--- config.mk ---
export PLATFORM = asap7
export DESIGN_NAME = button_conditioner
export DESIGN_NICKNAME = d
export VERILOG_FILES = /design/src/rtl/button_conditioner.sv
export SDC_FILE = /design/constraint.sdc
export NUM_CORES = 1
export LEC_CHECK = 0
export ABC_AREA = 1
export BUFFER_PORTS_ARGS = -buffer_cell BUFx2_ASAP7_75t_R
export CORE_ASPECT_RATIO = 1.5
export CORE_UTILIZATION = 55
export CORNER = BC
export DETAILED_ROUTE_END_ITERATION = 10
export GPL_ROUTABILITY_DRIVEN = 0
export HOLD_SLACK_MARGIN = 8.0
export PLACE_DENSITY = 0.8
export SLEW_MARGIN = 10
export SYNTH_ARGS = -nofsm -noshare
export SYNTH_HDL_FRONTEND = slang
export SYNTH_SLANG_ARGS = --single-unit
export TNS_END_PERCENT = 100
--- constraint.sdc ---
# times in ps, capacitances in fF
create_clock -name clk -period 670 [get_ports clk]
set_clock_uncertainty 20 [all_clocks]
set_input_delay 134 -clock clk [delete_from_list [all_inputs] [get_ports clk]]
set_output_delay 134 -clock clk [all_outputs]
set_load 10 [all_outputs]
--- src/rtl/button_conditioner.sv ---
// Two-channel push-button conditioner. Each channel applies optional
// polarity inversion, a 2-flop synchronizer and a debounce state machine
// with a saturating qualification counter, and produces a registered
// debounced level plus one-cycle press and release pulses.
// Channel 0 is button 1, channel 1 is button 2.
module button_conditioner #(
   parameter int unsigned DEBOUNCE_CYCLES = 500000,
   parameter bit          ACTIVE_LOW      = 1'b1
) (
   input  logic clk,
   input  logic rst,
   input  logic btn1,
   input  logic btn2,
   output logic btn1_db,
   output logic btn2_db,
   output logic btn1_press,
   output logic btn2_press,
   output logic btn1_release,
   output logic btn2_release
);

   localparam int unsigned CW = $clog2(DEBOUNCE_CYCLES);
   localparam logic [CW-1:0] CNT_MAX = CW'(DEBOUNCE_CYCLES - 1);

   typedef enum logic [1:0] {
      STABLE_LOW  = 2'd0,
      PEND_HIGH   = 2'd1,
      STABLE_HIGH = 2'd2,
      PEND_LOW    = 2'd3
   } state_e;

   logic [1:0]    btn_raw;
   logic [1:0]    btn_pol;
   logic [1:0]    sync1_q;
   logic [1:0]    sync2_q;
   state_e        state_q   [2];
   state_e        state_d   [2];
   logic [CW-1:0] cnt_q     [2];
   logic [CW-1:0] cnt_d     [2];
   logic [1:0]    db_q;
   logic [1:0]    db_d;
   logic [1:0]    press_q;
   logic [1:0]    press_d;
   logic [1:0]    release_q;
   logic [1:0]    release_d;

   // Internally 1 always means "pressed", whatever the pin polarity.
   assign btn_raw = {btn2, btn1};
   assign btn_pol = ACTIVE_LOW ? ~btn_raw : btn_raw;

   // Synchronizer, state, counter and output registers for both channels.
   always_ff @(posedge clk) begin
      if (rst) begin
         sync1_q   <= '0;
         sync2_q   <= '0;
         db_q      <= '0;
         press_q   <= '0;
         release_q <= '0;
         for (int ch = 0; ch < 2; ch++) begin
            state_q[ch] <= STABLE_LOW;
            cnt_q[ch]   <= '0;
         end
      end else begin
         sync1_q   <= btn_pol;
         sync2_q   <= sync1_q;
         db_q      <= db_d;
         press_q   <= press_d;
         release_q <= release_d;
         for (int ch = 0; ch < 2; ch++) begin
            state_q[ch] <= state_d[ch];
            cnt_q[ch]   <= cnt_d[ch];
         end
      end
   end

   // Debounce next-state: a new level is committed only after it has been
   // seen on sync2 for the entry cycle plus DEBOUNCE_CYCLES confirming
   // cycles; any opposite sample during the pending window rejects it.
   always_comb begin
      for (int ch = 0; ch < 2; ch++) begin
         state_d[ch]   = state_q[ch];
         cnt_d[ch]     = cnt_q[ch];
         db_d[ch]      = db_q[ch];
         press_d[ch]   = 1'b0;
         release_d[ch] = 1'b0;
         case (state_q[ch])
            STABLE_LOW: begin
               if (sync2_q[ch]) begin
                  state_d[ch] = PEND_HIGH;
                  cnt_d[ch]   = '0;
               end
            end
            PEND_HIGH: begin
               if (!sync2_q[ch]) begin
                  state_d[ch] = STABLE_LOW;
                  cnt_d[ch]   = '0;
               end else if (cnt_q[ch] == CNT_MAX) begin
                  state_d[ch] = STABLE_HIGH;
                  cnt_d[ch]   = '0;
                  db_d[ch]    = 1'b1;
                  press_d[ch] = 1'b1;
               end else begin
                  cnt_d[ch] = cnt_q[ch] + 1'b1;
               end
            end
            STABLE_HIGH: begin
               if (!sync2_q[ch]) begin
                  state_d[ch] = PEND_LOW;
                  cnt_d[ch]   = '0;
               end
            end
            PEND_LOW: begin
               if (sync2_q[ch]) begin
                  state_d[ch] = STABLE_HIGH;
                  cnt_d[ch]   = '0;
               end else if (cnt_q[ch] == CNT_MAX) begin
                  state_d[ch]   = STABLE_LOW;
                  cnt_d[ch]     = '0;
                  db_d[ch]      = 1'b0;
                  release_d[ch] = 1'b1;
               end else begin
                  cnt_d[ch] = cnt_q[ch] + 1'b1;
               end
            end
            default: begin
               state_d[ch] = STABLE_LOW;
               cnt_d[ch]   = '0;
            end
         endcase
      end
   end

   assign btn1_db      = db_q[0];
   assign btn2_db      = db_q[1];
   assign btn1_press   = press_q[0];
   assign btn2_press   = press_q[1];
   assign btn1_release = release_q[0];
   assign btn2_release = release_q[1];

endmodule

==> results of run 1 <==
[metrics by stage]
| step | cells | total power, mW | hold slack, ps | cell area [um2] |
|---|---|---|---|---|
| detailed placement | 449 | 0.146 | 13.2 | 46.6 |
| global route | 457 | 0.209 | 13.1 | 47.3 |
| global placement | 449 | 0.146 | 13.0 | 46.6 |
| floorplan | 370 | 0.145 | 12.8 | 44.5 |
| finish | 457 | 0.204 | 10.7 | 47.3 |
| CTS | 457 | 0.205 | 11.8 | 47.3 |
[cells by family (layout without fill, tap and decap cells)]
group,count (synthesis),count (layout)
AO/OA/AOI/OAI,79,79
flip-flops,52,52
XOR/XNOR,7,7
buffers and inverters,58,65
AND/OR/NAND/NOR,174,174
[power groups by stage]
stage          clock [mW]  sequential, mW  combinational, mW
3_5_place_dp            0           0.125             0.0213
2_1_floorplan           0           0.125             0.0202
6_report           0.0626           0.120             0.0211
3_3_place_gp            0           0.125             0.0212
4_1_cts            0.0637           0.120             0.0213
5_1_grt            0.0662           0.120             0.0222
[cells in the final DEF (no fill, tap or decap), drive strengths merged, types with 3 or more instances in the layout]
cell type / n
AND3: 11
OR2: 4
NAND2: 64
NOR3: 3
BUF: 15
DFFHQN: 52
AND2: 8
XOR2: 3
XNOR2: 4
AOI21: 30
INV: 50
AO21: 15
AND4: 6
NAND3: 7
NOR2: 68
OA21: 19
OAI21: 14
[final timing paths]
check | start | endpoint | slack [ps] | cells past startpoint
hold reg to reg | sync1_q[1] | sync2_q[1] | 11 | 1
hold / removal | sync1_q[1] | sync2_q[1] | 11 | 1
setup reg to reg | state_q[0][3] | cnt_q[0][34] | 401 | 6
setup / recovery | rst | cnt_q[0][7] | 357 | 4
[layer usage]
layer,vias up,wire length (um),GRT usage
M1,1180,-,-
M2,1484,244,0.136
M3,54,388,0.178
M4,17,20,0.0165
M5,0,18,0.0242
M6,0,0,0
M7,-,0,0
[cell usage after synthesis, drive strengths merged]
| cell | n |
|---|---|
| NOR3 | 3 |
| INV | 48 |
| NAND2 | 64 |
| OAI21 | 14 |
| AND2 | 8 |
| NAND3 | 7 |
| DFFHQN | 52 |
| AND4 | 6 |
| OR4 | 2 |
| XNOR2 | 4 |
| OR3 | 1 |
| AO21 | 15 |
| AOI21 | 30 |
| OA21 | 19 |
| AND3 | 11 |
| NOR2 | 68 |
| XOR2 | 3 |
| AOI211 | 1 |
| OR2 | 4 |
| BUF | 10 |
[sequential cells by signal, summed over array words and instances (netlist names)]
| register | count |
|---|---|
| cnt_q | 38 |
| db_q | 2 |
| press_q | 2 |
| release_q | 2 |
| state_q | 4 |
| sync1_q | 2 |
| sync2_q | 2 |
[final cells by class]
class	instances	share of cell area
inverter	48	0.0471
clock inverter	2	0.00400
timing repair buffer	9	0.0139
multi-input combinational	260	0.553
sequential	52	0.320
tap	80	0.0493
clock buffer	6	0.0123
[critical path: stages]
cell,delay [ps]
BUFx2_ASAP7_75t_R,45
INVx1_ASAP7_75t_R,92
OA21x2_ASAP7_75t_R,29
OA21x2_ASAP7_75t_R,16
==> metrics.txt, run 1 <==
outcome complete, no violations; cell row count 40; area leader, netlist DFFHQNx1_ASAP7_75t_R; static leakage 27.2 nW; syn_nets 374; number of detailed-routing iterations run before antenna repair 4; total negative setup slack 0 ps; die area 122 um2; Placeable Area 78.7 um2; count of final hold-check violations 0; main combinational cell family by area after synthesis simple AND/OR/NAND/NOR gates; worst-case headroom to the max-slew limit 0.515; Power per Cell Area 4300 mW/mm2; crit path max fanout 29; # setup viols final 0; sort of element at the end of the critical path register; buffers from clock root to sink, at most 2; final critical path time including I/O delays and setup 313 ps; Initial Util 0.565; final net count 380; aggregate routed wire length 671 um; slew of the pin with the lowest slew margin 155 ps; critical path data required time 686 ps; Worst Setup Slack, final 357 ps; maximum vdd drop 1130 uV; Synth Area per Inst 0.120 um2; drt initial violations 32; DR vias/cell 5.98; Seq/Total Area, Yosys 0.341; CTS buffer count 5; setup slack at placement 310 ps; Clock Latency Late Sink 46 ps; Inserted Diodes 0; HPWL reported at the end of detailed placement 505 um; count of buffers added by post-CTS timing repair for setup 0; flip-flop and latch count after synthesis 52; TritonCTS clock tree done; Data arrival, critical path 329 ps; Vert. Die Dim 13.0 um; cts repair resizes 0; sequential cell area 15.2 um2; sequential share of power 0.589; average wire length per cell after detail routing 1.47 um; first-pass GRT wire length 1.17 mm; kind of launch point of the worst setup path primary input; pin count of the biggest net entering global routing 30; cell types occupying the most area after synthesis DFFHQNx1_ASAP7_75t_R, NOR2x1_ASAP7_75t_R, NAND2x1_ASAP7_75t_R; share of the synthesized area in compound gates (AO/OA/AOI/OAI) 0.193; DR DRC count 0; Unique masters post-synth 28; RSZ-0062 raised after global routing no; Clock transition at path regs 24 ps; max-slew violation count 0; overflow left after global routing 0; H-tree depth reported by CTS 2; switching share of power 0.285; post-synthesis instance area 44.5 um2; Top-Level Pins 10; combinational share of power 0.104; number of global-route vias before repair 2,850; synthesized-area fraction occupied by adder cells 0; area growth from synthesis to layout 6.39%; port bufs 9; count of synthesis-stage warnings from yosys 1; xor and xnor area share after synthesis 0.0252; fraction of the core area covered by cells at the end of the flow 0.601; fill count 435; P_sw 0.0581 mW; simple-gate area share of the yosys netlist 0.371; CTS Root Buffer Type BUFx4_ASAP7_75t_R; via count 2,735; Worst Path Class, Setup primary input to register; clk sink count 52; area share of the leading cell type in the synthesized netlist 0.341; hold-fix buffer count after cts 0; Clk network pwr share 0.307; cell internal power dissipation 0.146 mW; Total GRT Usage 0.0739; number of antenna-violating nets in the routed design 0; share of the clock period used by the worst path 0.467; Syn Inst Count 370; Max Clock Freq 3200 MHz; Die W 9.34 um; layout cell share with drive strength beyond 1 0.175; count of maximum capacitance violations 0; hold crit path type register to register; area of the multi-input gates 26.2 um2
Power figures use the tool's default switching activity.
==> run 2, diff against run 1 <==
==> constraint.sdc (replaced) <==
# times in ps, capacitances in fF
create_clock -name clk -period 310 [get_ports clk]
set_clock_uncertainty 20 [all_clocks]
set_input_delay 62 -clock clk [delete_from_list [all_inputs] [get_ports clk]]
set_output_delay 62 -clock clk [all_outputs]
set_load 10 [all_outputs]
==> run 2 against run 1 <==
  * Core utilization is 1.4 points higher
  * Via count increased by 2.7%
  * Highest routed layer unchanged
  * Worst setup slack got worse by 280 ps
  * Non-clock buffer count rose by 5
  * Die area unchanged
  * Clock-buffer cell count up 1
  * Global-route usage is 0.19 points lower
  * Largest cell class unchanged
  * Largest power group unchanged
==> metrics.txt, run 2 (same netlist as run 1, synthesis figures left out) <==
share of the clock period used by the worst path 0.764; Max Clock Freq 4220 MHz; H-tree depth reported by CTS 2; final critical path time including I/O delays and setup 237 ps; combinational share of power 0.093; number of global-route vias before repair 2,832; port bufs 9; CTS buffer count 5; fill count 457; Initial Util 0.565; sequential cell area 15.2 um2; CTS Root Buffer Type BUFx4_ASAP7_75t_R; worst-case headroom to the max-slew limit 0.680; outcome complete, no violations; worst reg-to-reg path cell count 5; Clock Latency Late Sink 45 ps; Top-Level Pins 10; pin count of the biggest net entering global routing 29; average wire length per cell after detail routing 1.44 um; count of maximum capacitance violations 0; TritonCTS clock tree done; Clk network pwr share 0.391; cell internal power dissipation 0.375 mW; crit path max fanout 13; HPWL reported at the end of detailed placement 501 um; final net count 385; start of the worst register-to-register path state_q[0][1]; count of final hold-check violations 0; # setup viols final 0; kind of launch point of the worst setup path register; die area 122 um2; sequential share of power 0.516; overflow left after global routing 0; layout cell share with drive strength beyond 1 0.186; P_sw 0.128 mW; aggregate routed wire length 665 um; critical-path cell with the highest stage delay INVx1_ASAP7_75t_R; sort of element at the end of the critical path register; Vert. Die Dim 13.0 um; max-slew violation count 0; total negative setup slack 0 ps; number of antenna-violating nets in the routed design 0; hold slack 12.5 ps; RSZ-0062 raised after global routing no; clk sink count 52; DR DRC count 0; drt initial violations 41; maximum vdd drop 3620 uV; Largest Register cnt_q; number of flip-flops under the largest register name 38; DR vias/cell 6.08; Placeable Area 78.7 um2; Die W 9.34 um; launch instance of the worst min-delay path btn1; static leakage 28.1 nW; slew of the pin with the lowest slew margin 102 ps; area growth from synthesis to layout 8.95%; Power per Cell Area 10,400 mW/mm2; most frequent cells in the layout NOR2x1_ASAP7_75t_R, NAND2x1_ASAP7_75t_R, DFFHQNx1_ASAP7_75t_R; Inserted Diodes 0; Worst Path Class, Setup register to register; Worst R2R Setup Slack 73 ps; number of detailed-routing iterations run before antenna repair 3; registers with the highest flip-flop counts cnt_q (38), state_q (4); via count 2,810; hold crit path type primary input to register; FF-to-FF End cnt_q[0][0]; buffers from clock root to sink, at most 2; Clock transition at path regs 25 ps; cell row count 40; switching share of power 0.255; CP max stage delay 56 ps; cell mode on critical path OA21x2_ASAP7_75t_R; critical path data required time 330 ps; Data arrival, critical path 256 ps; series of cell instances along the critical path XNOR2x2, NAND2x1, INVx1, OA21x2, OA21x2; Hold Crit Depth 3; most common library cell in the layout ignoring fill and taps NOR2x1_ASAP7_75t_R; Total GRT Usage 0.0720; destination of the worst hold path sync1_q[0]; area of the multi-input gates 26.2 um2; count of buffers added by post-CTS timing repair for setup 0; first-pass GRT wire length 1.16 mm; crit path from state_q[0][1]
==> run 2: cell count changes in the layout (fill, tap and decap cells not counted) <==
cell                      delta
CKINVDCx5p33_ASAP7_75t_R     +1
BUFx3_ASAP7_75t_R            +3
BUFx12_ASAP7_75t_R           +1
INVx3_ASAP7_75t_R            -1
INVx6_ASAP7_75t_R            -1
BUFx24_ASAP7_75t_R           +1
BUFx2_ASAP7_75t_R            +1
==> run 2: area by class of cell <==
cell class,instances,share of cell area
flip-flops and latches,52,0.313
clock buffers,7,0.0244
inverters,48,0.0460
clock inverters,1,0.00662
repair buffers,14,0.0220
well taps,80,0.0481
multi-input cells,260,0.540
==> run 2: per-layer routing <==
metal	GRT usage	vias to the layer above	wire length, um
M7	0	-	0
M6	0	0	0
M5	0.0172	0	12
M4	0.0128	15	26
M3	0.181	84	386
M2	0.132	1521	240
M1	-	1190	-
==> run 2: power groups by stage <==
stage	sequential, mW	clock [mW]	combinational [mW]
2_1_floorplan	0.269	0	0.0437
3_3_place_gp	0.270	0	0.0458
3_5_place_dp	0.270	0	0.0462
4_1_cts	0.259	0.197	0.0470
5_1_grt	0.260	0.203	0.0490
6_report	0.259	0.196	0.0468
==> run 2: how the worst max path moves through the flow <==
stage	to	slack, ps	cells past startpoint
after floorplan	cnt_q[0][12]	88	9
after global placement	cnt_q[0][0]	74	5
after detailed placement	cnt_q[0][0]	71	5
after CTS	cnt_q[0][0]	74	5
after global routing	cnt_q[0][18]	66	8
final	cnt_q[0][0]	73	5
==> run 2: critical path: cells and delay by family, from the launching register on <==
kind,cells,cell delay (ps)
flip-flops,1,54
AND/OR/NAND/NOR,1,23
buffers and inverters,1,56
AO/OA/AOI/OAI,2,46
XOR/XNOR,1,29
==> run 2: metrics by stage <==
stage	total power, mW	setup slack [ps]	util	area [um2]	instances
final	0.503	73.1	0.616	48.5	462
after global routing	0.511	65.9	0.616	48.5	462
after CTS	0.504	73.8	0.616	48.5	462
after detailed placement	0.316	70.7	0.595	46.8	452
after global placement	0.315	73.7	0.595	46.8	452
after floorplan	0.313	87.7	-	44.5	370
==> run 2: timing repair <==
action | 4_1_cts | 5_1_grt
hold buffers | 2 | 0
resized for setup | 0 | 0
hold endpoints to repair | 2 | 0
==> run 3, diff against run 2 <==
--- a/config.mk
+++ b/config.mk
@@ -5,7 +5,7 @@
 export SDC_FILE = /design/constraint.sdc
 export NUM_CORES = 1
 export LEC_CHECK = 0
-export ABC_AREA = 1
+export ABC_AREA = 0
 export BUFFER_PORTS_ARGS = -buffer_cell BUFx2_ASAP7_75t_R
 export CORE_ASPECT_RATIO = 1.5
 export CORE_UTILIZATION = 55
==> constraint.sdc (replaced) <==
# times in ps, capacitances in fF
create_clock -name clk -period 235 [get_ports clk]
set_clock_uncertainty 20 [all_clocks]
set_input_delay 47 -clock clk [delete_from_list [all_inputs] [get_ports clk]]
set_output_delay 47 -clock clk [all_outputs]
set_load 10 [all_outputs]
==> run 3 against run 2 <==
  * Clock power up 18%
  * The run now ends with negative setup slack unresolved
  * Maximum frequency decreased by 2.8%
  * Flip-flop and latch count unchanged
  * Wire length up 3.0%
==> metrics.txt, run 3 <==
H-tree depth reported by CTS 2; area leader, netlist DFFHQNx1_ASAP7_75t_R; outcome finished, violations left; Data arrival, critical path 258 ps; aggregate routed wire length 685 um; area share of the leading cell type in the synthesized netlist 0.399; Clock transition at path regs 35 ps; critical path data required time 249 ps; cell types occupying the most area after synthesis DFFHQNx1_ASAP7_75t_R, AO21x1_ASAP7_75t_R, INVx1_ASAP7_75t_R; DR vias/cell 6.26; DR DRC count 0; count of maximum capacitance violations 0; cell row count 37; number of flip-flops under the largest register name 38; Largest Register cnt_q; Max Clock Freq 4100 MHz; Power per Cell Area 14,100 mW/mm2; Placeable Area 67.4 um2; Post-synth top cells DFFHQNx1_ASAP7_75t_R, INVx1_ASAP7_75t_R, AO21x1_ASAP7_75t_R; max-slew violation count 0; share of the clock period used by the worst path 1.04; TritonCTS clock tree done; series of cell instances along the critical path OR5x1, OR5x1, OR5x1, OR3x4, AO21x1, AOI21x1; layout cell share with drive strength beyond 1 0.349; CTS buffer count 5; Clock Latency Late Sink 45 ps; Initial Util 0.563; dominant synthesized flop cell DFFHQNx1_ASAP7_75t_R; HPWL reported at the end of detailed placement 523 um; via count 2,799; Power Total 0.658 mW; RSZ-0062 raised after global routing yes; registers with the highest flip-flop counts cnt_q (38), state_q (4); top cell family by delay on the critical path simple AND/OR/NAND/NOR gates; critical-path cell with the highest stage delay DFFHQNx1_ASAP7_75t_R; count of final hold-check violations 0; final net count 376; port bufs 9; Total GRT Usage 0.0829; CP max stage delay 46 ps; Vert. Die Dim 12.2 um; static leakage 33.4 nW; Async S/R FF share, synth 0; buffers from clock root to sink, at most 2; flip-flop and latch count after synthesis 52; maximum vdd drop 5190 uV; most common library cell in the layout ignoring fill and taps DFFHQNx1_ASAP7_75t_R; hold crit path type primary input to register; slew of the pin with the lowest slew margin 59.5 ps; final critical path time including I/O delays and setup 244 ps; post-synthesis instance area 38.0 um2; syn_nets 312; worst-case headroom to the max-slew limit 0.814; clk sink count 52; Cell Area, Placed 44.1 um2; number of global-route vias before repair 2,792; Seq/Total Area, Yosys 0.399; number of buffer and inverter stages on the critical path 0; Unique masters post-synth 31; library cell with the highest instance count after synthesis DFFHQNx1_ASAP7_75t_R; overflow left after global routing 0; area growth from synthesis to layout 22.5%; kind of launch point of the worst setup path register; crit path max fanout 5; Synth Area per Inst 0.123 um2; cell mode on critical path OR5x1_ASAP7_75t_R; most frequent cells in the layout DFFHQNx1_ASAP7_75t_R, INVx1_ASAP7_75t_R, BUFx3_ASAP7_75t_R; first-pass GRT wire length 1.15 mm; sort of element at the end of the critical path register; failing checks negative setup slack; Die W 8.79 um; final non-filler cell area 46.6 um2; drt initial violations 31; # setup viols final 15; Worst Path Class, Setup register to register; Top-Level Pins 10; Syn Inst Count 308; number of antenna-violating nets in the routed design 0; pin count of the biggest net entering global routing 18; die area 107 um2; count of synthesis-stage warnings from yosys 1; number of detailed-routing iterations run before antenna repair 2; Worst Setup Slack, final -8.83 ps; Inserted Diodes 0; average wire length per cell after detail routing 1.53 um; CTS Root Buffer Type BUFx2_ASAP7_75t_R
[run 3: through the flow]
step | setup WS (ps) | setup TNS [ps] | utilization | hold WS (ps) | instances
3_5_place_dp | -15.7 | -154 | 0.654 | 13.2 | 428
3_3_place_gp | -13.2 | -111 | 0.654 | 13.1 | 428
6_report | -8.83 | -73.4 | 0.690 | 10.8 | 447
4_1_cts | -7.62 | -52.7 | 0.686 | 10.8 | 445
2_1_floorplan | -22.1 | -251 | - | 12.8 | 308
5_1_grt | -15.1 | -156 | 0.690 | 10.1 | 447
[run 3: cell type report]
cell class,instances,area [um2]
fill,358,20.9
multi-input combinational,199,20.3
sequential,52,15.2
timing repair buffer,66,5.72
tap,74,2.16
inverter,48,2.10
clock buffer,7,1.04
clock inverter,1,0.0729
[run 3: power by group]
part	leakage (nW)	internal (mW)	switching [mW]	total [mW]
clock network	0.951	0.118	0.114	0.232
registers	8.61	0.338	0.00349	0.342
logic	23.9	0.0386	0.0448	0.0834
[run 3: metal layers]
metal	vias up	GRT usage	wire length (um)
M7	-	0	0
M6	0	0	0
M5	0	0.0296	21
M4	18	0.0204	32
M3	96	0.203	403
M2	1493	0.144	228
M1	1192	-	-
[run 3: logic make-up (layout without fill, tap and decap cells)]
kind of cell,after synthesis,in the layout,synth area share
AND/OR/NAND/NOR,120,120,0.302
AO/OA/AOI/OAI,70,70,0.187
buffers and inverters,57,122,0.0744
flip-flops,52,52,0.399
XOR/XNOR,9,9,0.0380
[run 3: worst paths after layout]
path / from / to / slack (ps) / depth (start not counted)
setup / recovery: cnt_q[0][21] / db_q[1] / -9 / 6
hold / removal: rst / cnt_q[0][28] / 11 / 3
setup reg to reg: cnt_q[0][21] / db_q[1] / -9 / 6
hold reg to reg: sync1_q[0] / sync2_q[0] / 12 / 1
[run 3: repair_timing]
action | 4_1_cts | 5_1_grt
pin swaps | 8 | 8
setup endpoints to repair | 18 | 23
hold buffers | 7 | 0
setup buffers | 2 | 2
resized for setup | 6 | 2
hold endpoints to repair | 6 | 0
[run 3: tightest hold or removal path, stage by stage]
cell and delay [ps]:
BUFx2_ASAP7_75t_R 10, BUFx2_ASAP7_75t_R 21, AOI21x1_ASAP7_75t_R 9
